The PDK used here is IHP SG13G2 with a modified .lib file: the timing, capacitance and power values were changed, while the .lef, .gds and wire RC files are unchanged. All results below are for the modified .lib, and differ from what the original PDK gives.

## src/rtl/countdown_pkg.sv

```systemverilog
// countdown_pkg
// Shared definitions for the BCD mm:ss countdown timer.
//   - state_t           : controller states
//   - *_MAX             : wrap value of each BCD digit stage
//   - *_LSB             : bit offset of each digit inside the packed 16-bit value
//   - clamp_digit       : clamps one BCD digit to a stage maximum
//   - sanitise_preset   : clamps every digit of a packed preset to its stage maximum
package countdown_pkg;

  typedef enum logic [1:0] {
    ST_IDLE  = 2'd0,
    ST_RUN   = 2'd1,
    ST_PAUSE = 2'd2,
    ST_DONE  = 2'd3
  } state_t;

  localparam logic [3:0] SEC_ONES_MAX = 4'd9;
  localparam logic [3:0] SEC_TENS_MAX = 4'd5;
  localparam logic [3:0] MIN_ONES_MAX = 4'd9;
  localparam logic [3:0] MIN_TENS_MAX = 4'd5;

  localparam int SEC_ONES_LSB = 0;
  localparam int SEC_TENS_LSB = 4;
  localparam int MIN_ONES_LSB = 8;
  localparam int MIN_TENS_LSB = 12;

  function automatic logic [3:0] clamp_digit(input logic [3:0] d, input logic [3:0] max);
    return (d > max) ? max : d;
  endfunction

  function automatic logic [15:0] sanitise_preset(input logic [15:0] p);
    logic [15:0] r;
    r = 16'h0000;
    r[SEC_ONES_LSB +: 4] = clamp_digit(p[SEC_ONES_LSB +: 4], SEC_ONES_MAX);
    r[SEC_TENS_LSB +: 4] = clamp_digit(p[SEC_TENS_LSB +: 4], SEC_TENS_MAX);
    r[MIN_ONES_LSB +: 4] = clamp_digit(p[MIN_ONES_LSB +: 4], MIN_ONES_MAX);
    r[MIN_TENS_LSB +: 4] = clamp_digit(p[MIN_TENS_LSB +: 4], MIN_TENS_MAX);
    return r;
  endfunction

endpackage

```

## src/rtl/bcd_down_digit.sv

```systemverilog
// bcd_down_digit
// One stage of the BCD down-counting borrow chain. Decrements when dec_in is
// high; a stage at zero wraps to MAX and raises borrow_out for the next stage.
// Ports:
//   clk, rst_n   : clock, asynchronous active-low reset
//   load         : synchronous load of load_val (takes priority over dec_in)
//   load_val     : value to load (already sanitised by the caller)
//   dec_in       : decrement request for this stage
//   digit        : registered digit value
//   borrow_out   : decrement request for the next stage up
module bcd_down_digit #(
  parameter logic [3:0] MAX = 4'd9
) (
  input  logic       clk,
  input  logic       rst_n,
  input  logic       load,
  input  logic [3:0] load_val,
  input  logic       dec_in,
  output logic [3:0] digit,
  output logic       borrow_out
);

  // Digit register: load, wrap-on-borrow decrement, or hold.
  always_ff @(posedge clk or negedge rst_n) begin
    if (!rst_n) begin
      digit <= 4'd0;
    end else if (load) begin
      digit <= load_val;
    end else if (dec_in) begin
      digit <= (digit == 4'd0) ? MAX : (digit - 4'd1);
    end else begin
      digit <= digit;
    end
  end

  assign borrow_out = (digit == 4'd0) & dec_in;

endmodule

```

## src/rtl/countdown_mmss.sv

```systemverilog
// countdown_mmss
// BCD minutes:seconds countdown timer. Counts down once every TICK_DIV clocks
// from a loaded preset and flags expiry when 00:00 is reached.
// Ports:
//   clk, rst_n : clock, asynchronous active-low reset
//   load       : load preset (ignored while running)
//   preset     : BCD {min_tens, min_ones, sec_tens, sec_ones}
//   start      : begin / resume counting
//   pause      : hold counting (wins over start)
//   digits     : current BCD value, same packing as preset
//   running    : high while counting
//   expired    : high from reaching 00:00 until the next load
//   done       : one-cycle pulse on reaching 00:00
module countdown_mmss
  import countdown_pkg::*;
#(
  parameter int TICK_DIV = 50_000_000
) (
  input  logic        clk,
  input  logic        rst_n,
  input  logic        load,
  input  logic [15:0] preset,
  input  logic        start,
  input  logic        pause,
  output logic [15:0] digits,
  output logic        running,
  output logic        expired,
  output logic        done
);

  localparam int PW = (TICK_DIV > 1) ? $clog2(TICK_DIV) : 1;
  localparam logic [PW-1:0] PRESC_LAST = PW'(TICK_DIV - 1);

  state_t        state_r;
  logic [PW-1:0] prescaler_r;

  logic [15:0] preset_clean_s;
  logic        load_en_s;
  logic        tick_s;
  logic        terminal_s;

  logic [3:0] sec_ones_r, sec_tens_r, min_ones_r, min_tens_r;
  logic       sec_ones_borrow_s, sec_tens_borrow_s, min_ones_borrow_s, min_tens_borrow_s;

  assign preset_clean_s = sanitise_preset(preset);

  // load is honoured everywhere except RUN.
  assign load_en_s  = load & (state_r != ST_RUN);
  // A paused cycle never counts, so a pause arriving on the last prescaler
  // count defers the decrement rather than losing it.
  assign tick_s     = (state_r == ST_RUN) & ~pause & (prescaler_r == PRESC_LAST);
  assign terminal_s = tick_s & (digits == 16'h0001);

  bcd_down_digit #(.MAX(SEC_ONES_MAX)) u_sec_ones (
    .clk(clk), .rst_n(rst_n), .load(load_en_s),
    .load_val(preset_clean_s[SEC_ONES_LSB +: 4]), .dec_in(tick_s),
    .digit(sec_ones_r), .borrow_out(sec_ones_borrow_s)
  );

  bcd_down_digit #(.MAX(SEC_TENS_MAX)) u_sec_tens (
    .clk(clk), .rst_n(rst_n), .load(load_en_s),
    .load_val(preset_clean_s[SEC_TENS_LSB +: 4]), .dec_in(sec_ones_borrow_s),
    .digit(sec_tens_r), .borrow_out(sec_tens_borrow_s)
  );

  bcd_down_digit #(.MAX(MIN_ONES_MAX)) u_min_ones (
    .clk(clk), .rst_n(rst_n), .load(load_en_s),
    .load_val(preset_clean_s[MIN_ONES_LSB +: 4]), .dec_in(sec_tens_borrow_s),
    .digit(min_ones_r), .borrow_out(min_ones_borrow_s)
  );

  // The top stage's borrow would mean wrapping past 00:00, which the
  // terminal detect prevents, so it is left unconnected downstream.
  bcd_down_digit #(.MAX(MIN_TENS_MAX)) u_min_tens (
    .clk(clk), .rst_n(rst_n), .load(load_en_s),
    .load_val(preset_clean_s[MIN_TENS_LSB +: 4]), .dec_in(min_ones_borrow_s),
    .digit(min_tens_r), .borrow_out(min_tens_borrow_s)
  );

  assign digits = {min_tens_r, min_ones_r, sec_tens_r, sec_ones_r};

  // Controller FSM with prescaler and registered status flags.
  always_ff @(posedge clk or negedge rst_n) begin
    if (!rst_n) begin
      state_r     <= ST_IDLE;
      prescaler_r <= '0;
      running     <= 1'b0;
      expired     <= 1'b0;
      done        <= 1'b0;
    end else begin
      done <= 1'b0;
      case (state_r)
        ST_IDLE: begin
          if (load) begin
            prescaler_r <= '0;
          end else if (pause) begin
            state_r <= ST_IDLE;
          end else if (start && (digits != 16'h0000)) begin
            state_r     <= ST_RUN;
            prescaler_r <= '0;
            running     <= 1'b1;
          end else begin
            state_r <= ST_IDLE;
          end
        end
        ST_RUN: begin
          if (pause) begin
            state_r <= ST_PAUSE;
            running <= 1'b0;
          end else if (terminal_s) begin
            state_r     <= ST_DONE;
            prescaler_r <= '0;
            running     <= 1'b0;
            expired     <= 1'b1;
            done        <= 1'b1;
          end else if (tick_s) begin
            prescaler_r <= '0;
          end else begin
            prescaler_r <= prescaler_r + {{(PW-1){1'b0}}, 1'b1};
          end
        end
        ST_PAUSE: begin
          if (load) begin
            state_r     <= ST_IDLE;
            prescaler_r <= '0;
          end else if (pause) begin
            state_r <= ST_PAUSE;
          end else if (start) begin
            state_r <= ST_RUN;
            running <= 1'b1;
          end else begin
            state_r <= ST_PAUSE;
          end
        end
        ST_DONE: begin
          if (load) begin
            state_r     <= ST_IDLE;
            prescaler_r <= '0;
            expired     <= 1'b0;
          end else begin
            state_r <= ST_DONE;
          end
        end
        default: begin
          state_r     <= ST_IDLE;
          prescaler_r <= '0;
          running     <= 1'b0;
          expired     <= 1'b0;
        end
      endcase
    end
  end

endmodule

```

## config.mk

```make
export PLATFORM = ihp-sg13g2
export DESIGN_NAME = countdown_mmss
export DESIGN_NICKNAME = d
export VERILOG_FILES = /design/src/rtl/countdown_pkg.sv /design/src/rtl/bcd_down_digit.sv /design/src/rtl/countdown_mmss.sv
export SDC_FILE = /design/constraint.sdc
export NUM_CORES = 1
export LEC_CHECK = 0
export ABC_AREA = 1
export ABC_CLOCK_PERIOD_IN_PS = 1700
export BUFFER_PORTS_ARGS = -buffer_cell sg13g2_buf_4
export CELL_PAD_IN_SITES_DETAIL_PLACEMENT = 1
export CELL_PAD_IN_SITES_GLOBAL_PLACEMENT = 1
export CORE_MARGIN = 20
export CORE_UTILIZATION = 35
export DETAILED_ROUTE_END_ITERATION = 10
export GPL_TIMING_DRIVEN = 1
export LIB_FILES = /design/modified/sg13g2_stdcell_typ_1p20V_25C.lib
export PLACE_DENSITY = 0.64
export SLEW_MARGIN = 10
export SYNTH_ARGS = -nofsm -noshare
export SYNTH_HDL_FRONTEND = slang
export SYNTH_SLANG_ARGS = --single-unit
```

## constraint.sdc

```tcl
create_clock -name clk -period 1.7 [get_ports clk]
set_input_delay 0.255 -clock clk [delete_from_list [all_inputs] [get_ports clk]]
set_output_delay 0.255 -clock clk [all_outputs]
set_load 0.01 [all_outputs]
```

## ihp-sg13g2_excerpts/config.mk

```make
# Some lines of ihp-sg13g2/config.mk
# The design's config.mk overrides what is set with ?=.
export DONT_USE_CELLS += \
sg13g2_lgcp_1 \
sg13g2_sighold \
sg13g2_slgcp_1 \
sg13g2_dfrbp_2
export CORE_MARGIN ?= 17.5
export PLACE_DENSITY ?= 0.65
export MIN_ROUTING_LAYER    ?= Metal2
export MAX_ROUTING_LAYER    ?= Metal5
```

## ihp-sg13g2_excerpts/tech.lef

```lef
# Some lines of ihp-sg13g2/lef/sg13g2_tech.lef
LAYER Metal2
  TYPE ROUTING ;
  DIRECTION VERTICAL ;
  PITCH 0.48 ;
  WIDTH 0.20 ;
END Metal2
LAYER Metal3
  TYPE ROUTING ;
  DIRECTION HORIZONTAL ;
  PITCH 0.42 ;
  WIDTH 0.20 ;
END Metal3
LAYER Metal4
  TYPE ROUTING ;
  DIRECTION VERTICAL ;
  PITCH 0.48 ;
  WIDTH 0.20 ;
END Metal4
LAYER Metal5
  TYPE ROUTING ;
  DIRECTION HORIZONTAL ;
  PITCH 0.42 ;
  WIDTH 0.20 ;
END Metal5
# Some lines of ihp-sg13g2/lef/sg13g2_stdcell.lef
SITE CoreSite
  CLASS CORE ;
  SIZE 0.48 BY 3.78 ;
END CoreSite
```

## ihp-sg13g2_excerpts/setRC.tcl

```tcl
# Some lines of ihp-sg13g2/setRC.tcl
# kohm/um and pF/um, for estimates until the routed wires are extracted.
set_layer_rc -layer Metal2 -resistance 2.53519E-03 -capacitance 1.69121E-04
set_layer_rc -layer Metal3 -resistance 1.54329E-03 -capacitance 1.82832E-04
set_layer_rc -layer Metal4 -resistance 6.31424E-04 -capacitance 1.66454E-04
set_layer_rc -layer Metal5 -resistance 6.84051E-04 -capacitance 8.57431E-05
set_wire_rc -signal -resistance 2.07259E-03 -capacitance 1.73072E-04
set_wire_rc -clock -resistance 2.48603E-03 -capacitance 1.44812E-04
```

## ihp-sg13g2_excerpts/modified/cells.lib

```liberty
/* modified .lib: these are not the original PDK's values */
/* Excerpt of the modified library that the flow read. Cells: for some kinds of gate, the type with
   the most instances after synthesis of run 1. Some cells of the worst setup path after layout of
   run 1 are included. Delay tables are given for some arcs of that path, cut to the rows and
   columns near its slews and loads. The other tables are samples, cut to their first index points.
   Other cells, attributes and tables are omitted. */
/* /design/modified/sg13g2_stdcell_typ_1p20V_25C.lib (modified) */
library (sg13g2_stdcell_typ_1p20V_25C) {
  delay_model : table_lookup;
  capacitive_load_unit (1,pf);
  leakage_power_unit : "1pW";
  time_unit : "1ns";
  voltage_unit : "1V";
  nom_voltage : 1.2;
  power_lut_template (POWER_7x7ds1) {
    variable_1 : input_transition_time;
    variable_2 : total_output_net_capacitance;
  }
  lu_table_template (TIMING_DELAY_7x7ds1) {
    variable_1 : input_net_transition;
    variable_2 : total_output_net_capacitance;
  }
  power_lut_template (passive_POWER_7x1ds1) {
    variable_1 : input_transition_time;
  }
  cell (sg13g2_a21oi_1) {
    area : 9.072;
    cell_leakage_power : 61.8176;
    pin (Y) {
      direction : "output";
      function : "!((A1*A2)+B1)";
      max_capacitance : 0.3;
      internal_power () {
        related_pin : "B1";
        rise_power (POWER_7x7ds1) {
          index_1 ("0.0186, 0.0966, 0.174");
          index_2 ("0.001, 0.0234");
          values ( \
            "0.00189611, 0.00227442", \
            "0.00184585, 0.00206401", \
            "0.00197606, 0.00199928" \
          );
        }
      }
    }
    pin (A1) {
      direction : "input";
      capacitance : 0.00268239;
      rise_capacitance : 0.00265747;
      fall_capacitance : 0.00270731;
    }
    pin (A2) {
      direction : "input";
      capacitance : 0.00271405;
      rise_capacitance : 0.00275528;
      fall_capacitance : 0.00267281;
    }
    pin (B1) {
      direction : "input";
      capacitance : 0.00256168;
      rise_capacitance : 0.00262443;
      fall_capacitance : 0.00249893;
    }
  }
  cell (sg13g2_a21oi_2) {
    area : 14.5152;
    pin (Y) {
      direction : "output";
      function : "!((A1*A2)+B1)";
      max_capacitance : 0.6;
      timing () {
        related_pin : "A1";
        timing_sense : negative_unate;
        timing_type : combinational;
        cell_rise (TIMING_DELAY_7x7ds1) {
          index_1 ("0.0186, 0.0966");
          index_2 ("0.001, 0.0468");
          values ( \
            "0.0375665, 0.157098", \
            "0.0592222, 0.185586" \
          );
        }
      }
    }
    pin (A1) {
      direction : "input";
      capacitance : 0.00517361;
      rise_capacitance : 0.00512472;
      fall_capacitance : 0.00522248;
    }
    pin (A2) {
      direction : "input";
      capacitance : 0.00541145;
      rise_capacitance : 0.00549251;
      fall_capacitance : 0.00533039;
    }
    pin (B1) {
      direction : "input";
      capacitance : 0.0050197;
      rise_capacitance : 0.00514567;
      fall_capacitance : 0.00489372;
    }
  }
  cell (sg13g2_and3_1) {
    area : 12.7008;
    cell_leakage_power : 55.7316;
    pin (X) {
      direction : "output";
      function : "(A*B*C)";
      max_capacitance : 0.3;
      timing () {
        related_pin : "A";
        timing_sense : positive_unate;
        timing_type : combinational;
        cell_rise (TIMING_DELAY_7x7ds1) {
          index_1 ("0.0186, 0.0966, 0.174");
          index_2 ("0.001, 0.0234, 0.039");
          values ( \
            "0.0665263, 0.122476, 0.155009", \
            "0.090058, 0.146385, 0.179131", \
            "0.107188, 0.164651, 0.197413" \
          );
        }
      }
    }
    pin (A) {
      direction : "input";
      capacitance : 0.00225679;
      rise_capacitance : 0.00225045;
      fall_capacitance : 0.00226312;
    }
    pin (B) {
      direction : "input";
      capacitance : 0.00223782;
      rise_capacitance : 0.00227531;
      fall_capacitance : 0.00220034;
    }
    pin (C) {
      direction : "input";
      capacitance : 0.00224501;
      rise_capacitance : 0.00229318;
      fall_capacitance : 0.00219683;
    }
  }
  cell (sg13g2_buf_1) {
    area : 7.2576;
    cell_leakage_power : 59.5712;
    pin (X) {
      direction : "output";
      function : "A";
      max_capacitance : 0.3;
      timing () {
        related_pin : "A";
        timing_sense : positive_unate;
        timing_type : combinational;
        cell_rise (TIMING_DELAY_7x7ds1) {
          index_1 ("0.0966, 0.174");
          index_2 ("0.001, 0.0234, 0.039");
          values ( \
            "0.0696984, 0.125352, 0.162015", \
            "0.0871819, 0.143454, 0.180048" \
          );
        }
      }
    }
    pin (A) {
      direction : "input";
      capacitance : 0.00190125;
      rise_capacitance : 0.00192589;
      fall_capacitance : 0.0018766;
    }
  }
  cell (sg13g2_dfrbpq_1) {
    area : 48.9888;
    cell_leakage_power : 321.625;
    pin (Q) {
      direction : "output";
      function : "IQ";
      max_capacitance : 0.3;
      timing () {
        related_pin : "CLK";
        timing_sense : non_unate;
        timing_type : rising_edge;
        cell_rise (TIMING_DELAY_7x7ds1) {
          index_1 ("0.0186, 0.0966");
          index_2 ("0.001, 0.0234, 0.039, 0.0648");
          values ( \
            "0.17038, 0.241496, 0.28871, 0.367049", \
            "0.211332, 0.283075, 0.330416, 0.408364" \
          );
        }
      }
    }
    pin (CLK) {
      direction : "input";
      capacitance : 0.00274198;
      rise_capacitance : 0.00293966;
      fall_capacitance : 0.00251136;
      internal_power () {
        rise_power (passive_POWER_7x1ds1) {
          index_1 ("0.0186, 0.0966");
          values ( \
            "0.0119305, 0.0115133" \
          );
        }
      }
    }
    pin (D) {
      direction : "input";
      capacitance : 0.00140542;
      rise_capacitance : 0.00139543;
      fall_capacitance : 0.00141542;
    }
    pin (RESET_B) {
      direction : "input";
      capacitance : 0.00503579;
      rise_capacitance : 0.00504562;
      fall_capacitance : 0.0050276;
    }
    ff (IQ,IQN) {
      clear : "RESET_B'";
      clocked_on : "CLK";
      next_state : "D";
    }
  }
  cell (sg13g2_inv_1) {
    area : 5.4432;
    cell_leakage_power : 27.0914;
    pin (Y) {
      direction : "output";
      function : "!(A)";
      max_capacitance : 0.3;
    }
    pin (A) {
      direction : "input";
      capacitance : 0.0028101;
      rise_capacitance : 0.00286082;
      fall_capacitance : 0.0027594;
    }
  }
  cell (sg13g2_inv_4) {
    area : 10.8864;
    pin (Y) {
      direction : "output";
      function : "!(A)";
      max_capacitance : 1.2;
      timing () {
        related_pin : "A";
        timing_sense : negative_unate;
        timing_type : combinational;
        cell_fall (TIMING_DELAY_7x7ds1) {
          index_1 ("0.0966, 0.174, 0.3294");
          index_2 ("0.001, 0.0936");
          values ( \
            "0.0361377, 0.132975", \
            "0.0451253, 0.171339", \
            "0.0563359, 0.228774" \
          );
        }
      }
    }
    pin (A) {
      direction : "input";
      capacitance : 0.0109967;
      rise_capacitance : 0.0111939;
      fall_capacitance : 0.0107994;
    }
  }
  cell (sg13g2_nand2_1) {
    area : 7.2576;
    cell_leakage_power : 31.6858;
    pin (Y) {
      direction : "output";
      function : "!(A*B)";
      max_capacitance : 0.3;
    }
    pin (A) {
      direction : "input";
      capacitance : 0.00219331;
      rise_capacitance : 0.00222501;
      fall_capacitance : 0.00216161;
    }
    pin (B) {
      direction : "input";
      capacitance : 0.00226337;
      rise_capacitance : 0.00235298;
      fall_capacitance : 0.00217375;
    }
  }
  cell (sg13g2_nand2_2) {
    area : 10.8864;
    pin (Y) {
      direction : "output";
      function : "!(A*B)";
      max_capacitance : 0.6;
      timing () {
        related_pin : "A";
        timing_sense : negative_unate;
        timing_type : combinational;
        cell_rise (TIMING_DELAY_7x7ds1) {
          index_1 ("0.0186, 0.0966, 0.174");
          index_2 ("0.001, 0.0468");
          values ( \
            "0.0259649, 0.1101", \
            "0.0494943, 0.164277", \
            "0.0608632, 0.206963" \
          );
        }
      }
    }
    pin (A) {
      direction : "input";
      capacitance : 0.00424963;
      rise_capacitance : 0.00432001;
      fall_capacitance : 0.00417926;
    }
    pin (B) {
      direction : "input";
      capacitance : 0.00434198;
      rise_capacitance : 0.00452376;
      fall_capacitance : 0.0041602;
    }
  }
  cell (sg13g2_nor2_1) {
    area : 7.2576;
    cell_leakage_power : 49.7541;
    pin (Y) {
      direction : "output";
      function : "!(A+B)";
      max_capacitance : 0.3;
      internal_power () {
        related_pin : "B";
        rise_power (POWER_7x7ds1) {
          index_1 ("0.0186, 0.0966, 0.174");
          index_2 ("0.001, 0.0234");
          values ( \
            "0.00203968, 0.00242118", \
            "0.00196351, 0.00218989", \
            "0.00210421, 0.0021697" \
          );
        }
      }
    }
    pin (A) {
      direction : "input";
      capacitance : 0.0026758;
      rise_capacitance : 0.00265072;
      fall_capacitance : 0.00270088;
    }
    pin (B) {
      direction : "input";
      capacitance : 0.00256877;
      rise_capacitance : 0.00263364;
      fall_capacitance : 0.0025039;
    }
  }
  cell (sg13g2_nor3_1) {
    area : 9.072;
    pin (Y) {
      direction : "output";
      function : "!(A+B+C)";
      max_capacitance : 0.3;
      timing () {
        related_pin : "C";
        timing_sense : negative_unate;
        timing_type : combinational;
        cell_rise (TIMING_DELAY_7x7ds1) {
          index_1 ("0.0186, 0.0966");
          index_2 ("0.001, 0.0234");
          values ( \
            "0.0593676, 0.276375", \
            "0.0863222, 0.308146" \
          );
        }
      }
    }
    pin (A) {
      direction : "input";
      capacitance : 0.00264966;
      rise_capacitance : 0.00261371;
      fall_capacitance : 0.0026856;
    }
    pin (B) {
      direction : "input";
      capacitance : 0.00265959;
      rise_capacitance : 0.00265113;
      fall_capacitance : 0.00266805;
    }
    pin (C) {
      direction : "input";
      capacitance : 0.00255091;
      rise_capacitance : 0.00261904;
      fall_capacitance : 0.00248278;
    }
  }
  cell (sg13g2_o21ai_1) {
    area : 9.072;
    cell_leakage_power : 62.0536;
    pin (Y) {
      direction : "output";
      function : "!((A1+A2)*B1)";
      max_capacitance : 0.3;
      timing () {
        related_pin : "A2";
        timing_sense : negative_unate;
        timing_type : combinational;
        cell_fall (TIMING_DELAY_7x7ds1) {
          index_1 ("0.0186, 0.0966");
          index_2 ("0.001, 0.0234");
          values ( \
            "0.0314579, 0.106938", \
            "0.0500525, 0.134993" \
          );
        }
      }
    }
    pin (A1) {
      direction : "input";
      capacitance : 0.00367499;
      rise_capacitance : 0.00377596;
      fall_capacitance : 0.00357402;
    }
    pin (A2) {
      direction : "input";
      capacitance : 0.00364125;
      rise_capacitance : 0.00384502;
      fall_capacitance : 0.00343749;
    }
    pin (B1) {
      direction : "input";
      capacitance : 0.0034985;
      rise_capacitance : 0.00359659;
      fall_capacitance : 0.00340041;
    }
  }
  cell (sg13g2_or2_1) {
    area : 9.072;
    cell_leakage_power : 65.4901;
    pin (X) {
      direction : "output";
      function : "(A+B)";
      max_capacitance : 0.3;
      timing () {
        related_pin : "A";
        timing_sense : positive_unate;
        timing_type : combinational;
        cell_rise (TIMING_DELAY_7x7ds1) {
          index_1 ("0.0186, 0.0966, 0.174");
          index_2 ("0.001, 0.0234, 0.039");
          values ( \
            "0.0512937, 0.11133, 0.150854", \
            "0.0851127, 0.145625, 0.185198", \
            "0.106922, 0.168226, 0.207761" \
          );
        }
      }
    }
    pin (A) {
      direction : "input";
      capacitance : 0.00212313;
      rise_capacitance : 0.002115;
      fall_capacitance : 0.00213124;
    }
    pin (B) {
      direction : "input";
      capacitance : 0.00197552;
      rise_capacitance : 0.00202011;
      fall_capacitance : 0.00193093;
    }
  }
  cell (sg13g2_xnor2_1) {
    area : 14.5152;
    cell_leakage_power : 134.389;
    pin (Y) {
      direction : "output";
      function : "!(A^B)";
      max_capacitance : 0.3;
      timing () {
        related_pin : "A";
        timing_sense : non_unate;
        timing_type : combinational;
        cell_rise (TIMING_DELAY_7x7ds1) {
          index_1 ("0.0186, 0.0966");
          index_2 ("0.001, 0.0234, 0.039");
          values ( \
            "0.0614676, 0.210649, 0.312272", \
            "0.0925897, 0.246999, 0.349033" \
          );
        }
      }
    }
    pin (A) {
      direction : "input";
      capacitance : 0.00421634;
      rise_capacitance : 0.00424124;
      fall_capacitance : 0.00419145;
    }
    pin (B) {
      direction : "input";
      capacitance : 0.00381623;
      rise_capacitance : 0.00383221;
      fall_capacitance : 0.00380026;
    }
  }
}
```

# results with the modified .lib
## Yosys cells after proc, flatten, opt, wreduce, memory -nomap -nowiden

Index checks and enable logic that the tools add are counted.

| operators by class | value |
|---|---|
| bitwise gates (word level) | 8 |
| muxes and demuxes | 50 |
| equality and inequality tests | 19 |
| add/subtract/negate cells | 5 |
| reduce and logical (&&, ||, !) cells | 18 |
| magnitude comparators | 4 |

Operator list:

| kind | number |
|---|---|
| $mux W26 | 7 |
| $pmux W26 S3 | 1 |
| $mux W4 | 16 |
| $add A26 B1 Y26 const B | 1 |
| $eq A26 B26 Y1 const B | 1 |
| $ne A2 B2 Y1 const B | 9 |
| $eq A16 B1 Y1 const B | 1 |
| $logic_not A4 Y1 | 4 |
| $mux W1 | 16 |
| $reduce_bool A16 Y1 | 1 |
| $sub A4 B1 Y4 const B | 4 |
| $mux W2 | 7 |
| $reduce_bool A2 Y1 | 5 |
| $ne A3 B3 Y1 const B | 3 |
| $gt A4 B3 Y1 const B | 2 |
| $gt A4 B4 Y1 const B | 2 |
| $pmux W2 S4 | 1 |
| $reduce_and A4 Y1 | 2 |
| $reduce_and A8 Y1 | 1 |
| $and A1 B1 Y1 | 7 |
| $eq A2 B2 Y1 const B | 2 |
| $ne A2 B1 Y1 const B | 2 |
| $pmux W1 S3 | 1 |
| $reduce_bool A3 Y1 | 1 |
| 7 further kinds | 7 |

| word-level totals | value |
|---|---|
| register bits | 47 |
| input port bits | 21 |
| word-level logic and storage cells | 113 |
| output and inout bits | 19 |

## Depth between registers and ports, before layout

Gate-level depths: netlist of run 1.

| depth | value |
|---|---|
| depth in word-level cells | 8 |
| depth in mapped cells | 12 |

## Cells and area by module

A second synthesis of run 1 with hierarchy kept.

| unflattened totals | value |
|---|---|
| cell total of the unflattened synthesis | 376 |
| area, all modules | 5308.4 µm² |

By module, submodules not included:

| module | area each (µm²) | times used | cells an instance |
|---|---|---|---|
| countdown_mmss | 3440.0 | 1 | 250 |
| bcd_down_digit at u_min_tens ... | 500.7 | 2 | 31 |
| bcd_down_digit at u_min_ones ... | 433.5 | 2 | 32 |

## Worst setup path after synthesis of run 1

No wires, ideal clock.

| path | value |
|---|---|
| path kind | register to register |
| start point | register u_sec_tens.digit[0] |
| end point | register prescaler_r[22] |
| path slack | 0.313 ns |
| path buffers | 0 |
| setup time | 0.129 ns |
| required time | 1.571 ns |
| arrival time | 1.258 ns |
| stages on the path, launching flop included | 13 |
| cell sequence | dfrbpq_1 -> inv_4 -> nand3b_1 -> nor2_2 -> nand2_2 -> o21ai_1 -> a21oi_2 -> inv_8 -> nor2_2 -> nor2_2 -> inv_4 -> a21oi_2 -> nor2b_2 |

| on the way | value |
|---|---|
| word-level cells in the longest chain between the ends | 5 |
| elaborated cells on any way between the ends | 9 |
| classes of those cells | eq/ne: 2; mux: 3; bitwise: 1; reduce/logical: 3 |

Ends and longest elaborated chain:

| element | line | source |
|---|---|---|
| start, declared | bcd_down_digit.sv:19 | `output logic [3:0] digit,` |
| start signal, assigned | bcd_down_digit.sv:28 | `digit <= load_val;` |
| start signal, assigned | bcd_down_digit.sv:30 | `digit <= (digit == 4'd0) ? MAX : (digit - 4'd1);` |
| start signal, assigned | bcd_down_digit.sv:32 | `digit <= digit;` |
| $eq A16 B1 Y1 | countdown_mmss.sv:52 | `assign terminal_s = tick_s & (digits == 16'h0001);` |
| $and A1 B1 Y1 | countdown_mmss.sv:52 |  |
| $mux W26 | countdown_mmss.sv:110 | `end else if (terminal_s) begin` |
| $mux W26 | countdown_mmss.sv:107 | `if (pause) begin` |
| $pmux W26 S3 | countdown_mmss.sv:92 | `case (state_r)` |
| end signal, assigned | countdown_mmss.sv:119 | `prescaler_r <= prescaler_r + {{(PW-1){1'b0}}, 1'b1};` |
| end, declared | countdown_mmss.sv:35 | `logic [PW-1:0] prescaler_r;` |

Parallel ways exist; a longest one is shown, timed or not. The select of a mux whose other input is x is not followed.
A chain may end at the register's enable or synchronous reset.

## Worst setup path in the final report of run 1

| path | value |
|---|---|
| start point | register u_sec_tens.digit[0] |
| end point | register prescaler_r[16] |

Same word-level chain as after synthesis.

## Use of the excerpt's cells after synthesis of run 1

Instances and area:

| library cell | number | total area (µm²) |
|---|---|---|
| inv_1 | 50 | 272.2 |
| dfrbpq_1 | 47 | 2302.5 |
| nor2_1 | 39 | 283.0 |
| nand2_1 | 33 | 239.5 |
| a21oi_1 | 31 | 281.2 |
| o21ai_1 | 28 | 254.0 |
| and3_1 | 10 | 127.0 |
| nor3_1 | 8 | 72.6 |
| nand2_2 | 5 | 54.4 |
| inv_4 | 4 | 43.5 |
| a21oi_2 | 3 | 43.5 |
| xnor2_1 | 3 | 43.5 |
| buf_1 | 3 | 21.8 |
| or2_1 | 2 | 18.1 |
| types not in the excerpt (18) | 70 | 752.6 |
| all cells | 336 | 4809.6 |

## Worst setup path after layout of run 1, arc by arc

Loads are pin plus wire capacitance. Wire resistance can move a delay away from a plain table lookup.

| start of the path | value |
|---|---|
| path kind | register to register |
| launch clock arrival | 0.1828 ns |

Arc by arc:

| library cell | timing arc | edges | wire delay to the input (ns) | input transition (ns) | fanout | load capacitance (pF) | cell delay (ns) | output arrival (ns) |
|---|---|---|---|---|---|---|---|---|
| dfrbpq_1 | CLK to Q | rise to rise | 0.0000 | 0.0380 | 5 | 0.0286 | 0.2676 | 0.4503 |
| inv_4 | A to Y | rise to fall | 0.0002 | 0.1328 | 2 | 0.0058 | 0.0461 | 0.4966 |
| nand3b_1 | B to Y | fall to rise | 0.0000 | 0.0319 | 1 | 0.0037 | 0.0534 | 0.5500 |
| buf_2 | A to X | rise to rise | 0.0000 | 0.0475 | 3 | 0.0136 | 0.0749 | 0.6250 |
| nor2_2 | B to Y | rise to fall | 0.0002 | 0.0328 | 2 | 0.0078 | 0.0353 | 0.6605 |
| nand2_2 | A to Y | fall to rise | 0.0000 | 0.0391 | 2 | 0.0149 | 0.0601 | 0.7206 |
| o21ai_1 | A2 to Y | rise to fall | 0.0003 | 0.0590 | 2 | 0.0147 | 0.0901 | 0.8110 |
| a21oi_2 | A1 to Y | fall to rise | 0.0003 | 0.0830 | 2 | 0.0253 | 0.1218 | 0.9330 |
| buf_1 | A to X | rise to rise | 0.0001 | 0.1126 | 6 | 0.0339 | 0.1532 | 1.0864 |
| nand2_2 | A to Y | rise to fall | 0.0008 | 0.1208 | 6 | 0.0265 | 0.1574 | 1.2446 |
| nor2b_1 | A to Y | fall to rise | 0.0004 | 0.1315 | 2 | 0.0102 | 0.1374 | 1.3823 |
| nor2_1 | B to Y | rise to fall | 0.0001 | 0.1235 | 1 | 0.0042 | 0.0639 | 1.4462 |
| nor3_1 | C to Y | fall to rise | 0.0000 | 0.0420 | 1 | 0.0056 | 0.1118 | 1.5581 |

| at the end point | value |
|---|---|
| arrival time | 1.5582 ns |
| required time | 1.7268 ns |
| path slack | 0.1687 ns |

# results with the modified .lib
==> results of run 1 <==
-- cell usage in the layout, fill, tap and decap left out, drive strengths merged, types with 4 or more instances in the layout --
| cell | count |
|---|---|
| a21oi | 34 |
| a22oi | 9 |
| and2 | 7 |
| and3 | 10 |
| buf | 69 |
| dfrbpq | 47 |
| inv | 58 |
| nand2 | 38 |
| nand2b | 5 |
| nand3 | 14 |
| nand4 | 8 |
| nor2 | 47 |
| nor2b | 4 |
| nor3 | 9 |
| o21ai | 28 |
-- flip-flops by register name, summed over array words and instances, names as in the netlist --
register / cells
prescaler_r: 26
u_min_ones.digit: 4
u_min_tens.digit: 4
u_sec_ones.digit: 4
u_sec_tens.digit: 4
state_r: 2
done: 1
expired: 1
running: 1
-- critical path, cell delays in order, from the launching register on --
cell      delay [ns]
dfrbpq_1        0.27
inv_4           0.05
nand3b_1        0.05
buf_2           0.07
nor2_2          0.04
nand2_2         0.06
o21ai_1         0.09
a21oi_2         0.12
buf_1           0.15
nand2_2         0.16
nor2b_1         0.14
nor2_1          0.06
nor3_1          0.11
-- logic make-up after synthesis --
| kind of cell | count (synthesis) |
|---|---|
| simple gates | 151 |
| compound gates | 75 |
| buf+inv | 60 |
| flops | 47 |
| xor+xnor | 3 |
-- timing repair --
item | 4_1_cts | 5_1_grt
setup endpoints to repair | 0 | 9
setup buffers | 0 | 4
gates resized for setup | 0 | 1
-- metrics by stage --
step / std cells / setup WS, ns / utilization (%) / cell area, um2
final: 403 / 0.1687 / 42.70 / 5648
after global routing: 403 / 0.002686 / 42.70 / 5648
after CTS: 399 / 0.06878 / 42.44 / 5614
after detailed placement: 389 / 0.09294 / 41.41 / 5478
after global placement: 389 / 0.09457 / 41.41 / 5478
after floorplan: 336 / 0.3130 / - / 4810
-- area by class of cell --
cell class / count / area (um2) / share of cell area [%]
clock buffers: 9 / 130.6 / 2.313
clock inverters: 1 / 5.443 / 0.09637
inverters: 57 / 348.4 / 6.168
multi-input cells: 229 / 2141 / 37.91
flip-flops and latches: 47 / 2302 / 40.76
repair buffers: 60 / 720.3 / 12.75
-- report_power, final --
group / internal, uW / switching [uW]
Sequential: 1920 / 110
Combinational: 382 / 624
Clock: 148 / 237
-- routing by layer --
metal	wire (um)	GRT usage (%)	vias up
Metal1	-	-	1291
Metal2	5447	14.53	1089
Metal3	4425	9.300	10
Metal4	39	0	0
Metal5	0	0	-
-- path summary, 6_finish.rpt --
kind / startpoint / to / slack [ns] / cells after the start
max: u_sec_tens.digit[0] / prescaler_r[16] / 0.17 / 12
min in group asynchronous: rst_n / prescaler_r[5] / 0.27 / 1
max in group asynchronous: rst_n / prescaler_r[2] / 1.03 / 3
max reg2reg: u_sec_tens.digit[0] / prescaler_r[16] / 0.17 / 12
min reg2reg: prescaler_r[15] / prescaler_r[15] / 0.30 / 2
min: preset[3] / u_sec_ones.digit[0] / 0.25 / 3
==> metrics, run 1 <==
status complete, no violations; CTS tree done; DR WL/cell 24.60 um; clk sink count 47; Syn Std Cell Area 0.004810 mm2; pins over their fanout limit 0; CTS buffer count 9; vias per cell 5.931; final worst path period need 1.531 ns; Routed Antenna Nets 0; Pwr per Cell Area 606.3 mW/mm2; largest net degree at the start of global routing 9; post-synth cell types 32; fmax 0.6530 GHz; Die Span Y 157.2 um; # rows 30; Yosys reg bits 47; VDD IR-drop max 6.258 mV; first-pass GRT wire length 15990 um; post-synthesis xor/xnor area fraction 0.9054%; Syn Area/Cell 14.32 um2; clock root buffer buf_4; max_cap viols 0; clock-pin slew on the worst setup and hold paths 0.04 ns; initial drt markers 101; Compound-Gate Fraction of Synth Area 15.20%; hold buffers post-CTS 0; Rel. slew slack 91.23%; WP data arrival 1.56 ns; synthesized net count 357; GP Congestion 0.4987; count of input and output buffers 39; largest family of logic cells by synthesized area simple AND/OR/NAND/NOR gates; most frequent cell after synthesis inv_1; core area 0.01323 mm2; post-synthesis cell count 336; worst-skew pair later-pin latency 0.18 ns; Setup-failing EPs final 0; top cell type's share of synthesized area 47.87%; fin crit share 90.08%; vias in the first global route 2604; Hold/Removal Path Class in -> reg; # IOs 40; First-pass DRT Iterations 4; dominant synthesized flop cell dfrbpq_1; Pins Over Slew Limit 0; Fill cells 974; leakage 0.2950 uW; kind of critical path reg -> reg; CP Data Required Time 1.73 ns; WHS 0.2521 ns; Final Hold Vio Count 0; sequential share of the synthesized area 47.87%; Die X 157.2 um; CP endpoint kind flop; GRT overflow 0; Simple-Gate Fraction of Synth Area 28.33%; hpwl dp 8071 um; mux contribution to synthesized area 0%; Routed WL 9912 um; Clock Path Buffers 2; starting density of the core 36.36%; RSZ-0062 raised after global routing no; layout cell share with drive strength beyond 1 19.11%; dominant cell type by area after synthesis dfrbpq_1; initial antenna violation count 0; Area contributors post-synth dfrbpq_1 (48%), nor2_1 (5.9%), a21oi_1 (5.8%), inv_1 (5.7%), o21ai_1 (5.3%); Layout Area Growth over Synthesis 17.43%; Critical Path Fanout Max 6; Total Power 3424 uW; gr usage total 5.807%; Tap Cells 0; worst-margin pin slew 0.2200 ns; Die Area 0.02472 mm2; clock skew 0.002875 ns; top cells by count, synth inv_1 (50), dfrbpq_1 (47), nor2_1 (39); warnings from Yosys 1; post-route DRC violation count 0; total number of vias 2390; H-tree level count 3; Antenna Cells 0; Setup TNS 0 ns; CP Launch Type flop; Nets 425
(Power assumes the default switching activity.)
==> run 2: changes to the inputs <==
--- a/config.mk
+++ b/config.mk
@@ -5,7 +5,7 @@
 export SDC_FILE = /design/constraint.sdc
 export NUM_CORES = 1
 export LEC_CHECK = 0
-export ABC_AREA = 1
+export ABC_AREA = 0
 export ABC_CLOCK_PERIOD_IN_PS = 1700
 export BUFFER_PORTS_ARGS = -buffer_cell sg13g2_buf_4
 export CELL_PAD_IN_SITES_DETAIL_PLACEMENT = 1
@@ -15,7 +15,7 @@
 export DETAILED_ROUTE_END_ITERATION = 10
 export GPL_TIMING_DRIVEN = 1
 export LIB_FILES = /design/modified/sg13g2_stdcell_typ_1p20V_25C.lib
-export PLACE_DENSITY = 0.64
+export PLACE_DENSITY = 0.63
 export SLEW_MARGIN = 10
 export SYNTH_ARGS = -nofsm -noshare
 export SYNTH_HDL_FRONTEND = slang
# results with the modified .lib
==> metrics, run 2 <==
total number of vias 2695; fmax 0.6432 GHz; setup ws final 0.1454 ns; status complete, no violations; commonest non-fill, non-tap cell in the layout buf_4; CTS buffer count 9; WHS 0.2334 ns; GP Congestion 0.5187; Pwr per Cell Area 405.8 mW/mm2; worst hold start preset[11]; clock skew 0.005630 ns; Yosys reg bits 47; most frequent cell after synthesis dfrbpq_1; Routed Antenna Nets 0; DR top layer Metal4; final instance area 0.005998 mm2; Die X 160.9 um; Die Span Y 160.9 um; CP max stage cell nand4_1; CP Launch Type flop; GRT overflow 0; Critical R2R Capture u_min_ones.digit[3]; Clock Path Buffers 2; Clock Power Share 16.5%; reg2reg path depth 6; Syn Area/Cell 15.27 um2; post-route DRC violation count 0; count of input and output buffers 39; gr usage total 6.486%; first-pass GRT wire length 19180 um; R2R Setup Slk 0.15 ns; WL Metal4 199 um; CP Data Required Time 1.77 ns; Final Hold Vio Count 0; NetSw 472.1 uW; VDD IR-drop max 5.110 mV; worst-path cell chain nor4_1, nand4_1, or4_1, nor3_1, xnor2_1, a21oi_1; kind of critical path reg -> reg; register with the most flip-flops prescaler_r; core area 0.01412 mm2; Placement Cell Area 0.005862 mm2; Nets 433; vias per cell 6.557; Post-Place Worst Slack 0.1746 ns; Tap Cells 0; Die Area 0.02588 mm2; hold path endpoint u_min_ones.digit[3]; final worst path period need 1.555 ns; clk sink count 47; dominant cell type by area after synthesis dfrbpq_1; vias in the first global route 2939; worst-margin pin slew 0.3311 ns; Layout Area Growth over Synthesis 17.28%; DR WL/cell 28.98 um; initial antenna violation count 0; top cell type's share of synthesized area 45.02%; switching share of power 19.40%; clock root buffer buf_4; WP data arrival 1.62 ns; CP peak stage delay 0.35 ns; synthesized net count 356; starting density of the core 36.23%; R2R Path Start u_sec_ones.digit[0]; pins over their fanout limit 0; Comb pwr share 12.2%; leakage 0.3206 uW; hold buffers post-CTS 0; fin crit share 91.45%; largest net degree at the start of global routing 9; H-tree level count 3; worst-skew pair later-pin latency 0.19 ns; postcts setup bufs 0; WHS Path Cells 3; sequential power share 71.2%; # IOs 40; CP endpoint kind flop; Rel. slew slack 86.80%; warnings from Yosys 1; sequential share of the synthesized area 45.02%; dominant synthesized flop cell dfrbpq_1; layout cell share with drive strength beyond 1 13.63%; max_cap viols 0; post-synth cell types 30; Routed WL 11910 um; Hold/Removal Path Class in -> reg; most frequent cells in the layout buf_4 (48), dfrbpq_1 (47), o21ai_1 (39), buf_1 (39), a21oi_1 (31); Pins Over Slew Limit 0; top cells by count, synth dfrbpq_1 (47), o21ai_1 (39), a21oi_1 (31); # rows 31; Syn Std Cell Area 0.005115 mm2; CTS tree done; CP startpoint u_sec_ones.digit[0]; post_cts resized 0; Setup-failing EPs final 0; initial drt markers 119; DRT Metal2 WL 6286 um; hpwl dp 9299 um; Internal 1962 uW; First-pass DRT Iterations 4; RSZ-0062 raised after global routing no; Antenna Cells 0; clock-pin slew on the worst setup and hold paths 0.04 ns; Critical Path Fanout Max 8; Setup TNS 0 ns; number of flip-flops in the largest register 26; Metal3 WL post-DR 5425 um; Area contributors post-synth dfrbpq_1 (45%), o21ai_1 (6.9%), a21oi_1 (5.5%), nor2_1 (4.3%), nand4_1 (3.6%); post-synthesis cell count 335
run 2: cell count changes after synthesis, moves of 10 or more:
cell | previous run | this run
nand2_1 | 33 | 21
nor4_1 | 2 | 12
or3_1 | 0 | 10
inv_1 | 50 | 16
o21ai_1 | 28 | 39
run 2: layout make-up:
| cell class | count | area [um2] |
|---|---|---|
| sequential | 47 | 2302 |
| timing repair buffer | 79 | 858.2 |
| clock buffer | 9 | 130.6 |
| clock inverter | 1 | 5.443 |
| multi-input combinational | 259 | 2615 |
| fill | 999 | 8119 |
| inverter | 16 | 87.09 |
run 2: metal layers:
metal | vias to the layer above | GRT usage, %
Metal1 | 1409 | -
Metal2 | 1252 | 16.17
Metal3 | 34 | 10.44
Metal4 | 0 | 0
Metal5 | - | 0
run 2: how the worst max path moves through the flow:
stage	slack, ns	depth (start not counted)	end
after floorplan	0.23	7	u_min_tens.digit[2]
after global placement	0.17	7	u_sec_ones.digit[3]
after detailed placement	0.17	6	u_min_ones.digit[3]
after CTS	0.16	6	u_min_ones.digit[3]
after global routing	0.005	6	u_min_ones.digit[3]
final	0.15	6	u_min_ones.digit[3]
run 2: critical path, delay by kind of cell (launching register included):
family          cells  cell delay, ns
flops               1            0.26
xor+xnor            1            0.14
compound gates      1            0.07
simple gates        4            0.96
run 2: cell families after synthesis:
group / synth area share, %
flip-flops: 45.02
AO/OA/AOI/OAI: 14.69
multiplexers: 2.483
XOR/XNOR: 2.554
buffers and inverters: 3.867
AND/OR/NAND/NOR: 31.39
run 2: through the flow:
| stage | total power, uW | util [%] | instances |
|---|---|---|---|
| after floorplan | 1892 | - | 335 |
| after global placement | 2050 | 41.52 | 401 |
| after detailed placement | 2055 | 41.52 | 401 |
| after CTS | 2452 | 42.49 | 411 |
| after global routing | 2532 | 42.49 | 411 |
| final | 2434 | 42.49 | 411 |
run 2: power groups by stage:
stage	clock [uW]	combinational, uW	sequential (uW)
CTS	414	303	1730
finish	402	298	1730
floorplan	0	139	1750
global placement	0	298	1750
global route	454	338	1740
detailed placement	0	301	1750
==> run 3: changes to the inputs <==
--- a/config.mk
+++ b/config.mk
@@ -10,7 +10,8 @@
 export BUFFER_PORTS_ARGS = -buffer_cell sg13g2_buf_4
 export CELL_PAD_IN_SITES_DETAIL_PLACEMENT = 1
 export CELL_PAD_IN_SITES_GLOBAL_PLACEMENT = 1
-export CORE_MARGIN = 20
+export CORE_ASPECT_RATIO = 1.75
+export CORE_MARGIN = 25
 export CORE_UTILIZATION = 35
 export DETAILED_ROUTE_END_ITERATION = 10
 export GPL_TIMING_DRIVEN = 1
# results with the modified .lib
==> metrics, run 3 (synthesized netlist as in run 2, its figures left out) <==
GP Congestion 0.4863; initial antenna violation count 0; worst-path cell chain nor2_1, nand4_1, buf_1, or4_1, nor4_2, xnor2_1, a21oi_1; DR WL/cell 30.27 um; Final Hold Vio Count 0; clock skew 0.002260 ns; Tap Cells 0; R2R Path Start prescaler_r[7]; CTS buffer count 9; Final Non-Filler Cells 414; most frequent cells in the layout dfrbpq_1 (47), buf_1 (42), o21ai_1 (39), buf_4 (39), a21oi_1 (31); # rows 41; postcts setup bufs 0; Clock Path Buffers 2; WHS 0.2903 ns; number of flip-flops in the largest register 26; leakage 0.3133 uW; CP endpoint kind flop; Setup TNS 0 ns; switching share of power 18.54%; CP Launch Type flop; NetSw 481.7 uW; clock root buffer buf_8; dpl cells 404; Die Area 0.02968 mm2; Top delay family on crit path simple AND/OR/NAND/NOR gates; total number of vias 2694; Comb pwr share 11.7%; Critical Path Fanout Max 8; CP peak stage delay 0.29 ns; Internal 2116 uW; CP max stage cell or4_1; status complete, no violations; Critical R2R Capture u_min_tens.digit[2]; post-route DRC violation count 0; Die Span Y 209.9 um; fmax 0.6491 GHz; commonest non-fill, non-tap cell in the layout dfrbpq_1; Routed WL 12530 um; R2R Setup Slk 0.16 ns; starting density of the core 36.38%; final worst path period need 1.541 ns; count of input and output buffers 39; worst hold start preset[2]; Pins Over Slew Limit 0; core area 0.01406 mm2; Routed Antenna Nets 0; clk sink count 47; Antenna Cells 0; register with the most flip-flops prescaler_r; CP Data Required Time 1.70 ns; VDD IR-drop max 3.517 mV; worst-skew pair later-pin latency 0.14 ns; pins over their fanout limit 0; first-pass GRT wire length 19590 um; hpwl dp 10230 um; vias per cell 6.507; Total Power 2598 uW; WP data arrival 1.54 ns; Layout Area Growth over Synthesis 19.30%; H-tree level count 3; Pwr per Cell Area 425.8 mW/mm2; vias in the first global route 2754; # IOs 40; First-pass DRT Iterations 4; max_cap viols 0; layout cell share with drive strength beyond 1 13.53%; reg2reg path depth 7; Nets 436; largest net degree at the start of global routing 9; initial drt markers 177; Crit path buffers/inverters 1; Clock Power Share 21.4%; CTS tree done; hold path endpoint u_sec_ones.digit[2]; sequential power share 66.9%; kind of critical path reg -> reg; fin crit share 90.63%; RSZ-0062 raised after global routing no; GRT overflow 0; hold buffers post-CTS 0; WHS Path Cells 3; clock-pin slew on the worst setup and hold paths 0.02 ns; Rel. slew slack 86.85%; Hold/Removal Path Class in -> reg; gr usage total 6.085%; Setup-failing EPs final 0; worst-margin pin slew 0.3298 ns; post_cts resized 0; Die X 141.4 um
## run 3: cell types whose count changed in the layout (fill, tap and decap cells not counted), sizes merged
| cell | delta |
|---|---|
| buf | +3 |
## run 3: worst reg2reg max path: stages, from the launching register on
cell and delay (ns):
dfrbpq_1 0.22, nor2_1 0.14, nand4_1 0.18, buf_1 0.11
or4_1 0.29, nor4_2 0.23, xnor2_1 0.15, a21oi_1 0.08
## run 3: cell type report
cell class | instances | area [um2]
clock buffer | 9 | 212.3
timing repair buffer | 82 | 880.0
clock inverter | 1 | 5.443
sequential | 47 | 2302
fill | 1001 | 7958
inverter | 16 | 87.09
multi-input combinational | 259 | 2615
## run 3: layer usage
metal / GRT usage, % / wire [um]
Metal2: 17.74 / 7686
Metal5: 0 / 31
Metal3: 7.437 / 4390
Metal4: 0.3059 / 424
## run 3: per-stage QoR
| stage | worst slack, ns | util [%] | cell area [um2] |
|---|---|---|---|
| 2_1_floorplan | 0.2346 | - | 5115 |
| 3_5_place_dp | 0.1427 | 41.85 | 5884 |
| 6_report | 0.1593 | 43.40 | 6102 |
| 3_3_place_gp | 0.1415 | 41.85 | 5884 |
| 5_1_grt | 0.0006007 | 43.40 | 6102 |
| 4_1_cts | 0.1241 | 43.40 | 6102 |
## run 3: worst max-delay path by stage
| stage | startpoint | endpoint | slack (ns) | cells past startpoint |
|---|---|---|---|---|
| final | prescaler_r[7] | u_min_tens.digit[2] | 0.16 | 7 |
| after global routing | u_sec_ones.digit[1] | u_min_ones.digit[3] | 0.0006 | 6 |
| after CTS | u_sec_ones.digit[1] | u_min_ones.digit[3] | 0.12 | 6 |
| after detailed placement | u_sec_ones.digit[1] | u_min_ones.digit[3] | 0.14 | 6 |
| after global placement | prescaler_r[11] | u_sec_ones.digit[3] | 0.14 | 7 |
| after floorplan | state_r[0] | u_min_tens.digit[2] | 0.23 | 7 |
## run 3: power by group through the flow
stage               Clock, uW  Combinational [uW]  Sequential [uW]
finish                    556                 303             1740
global route              623                 343             1750
CTS                       578                 312             1740
detailed placement          0                 310             1750
global placement            0                 303             1750
floorplan                   0                 139             1750
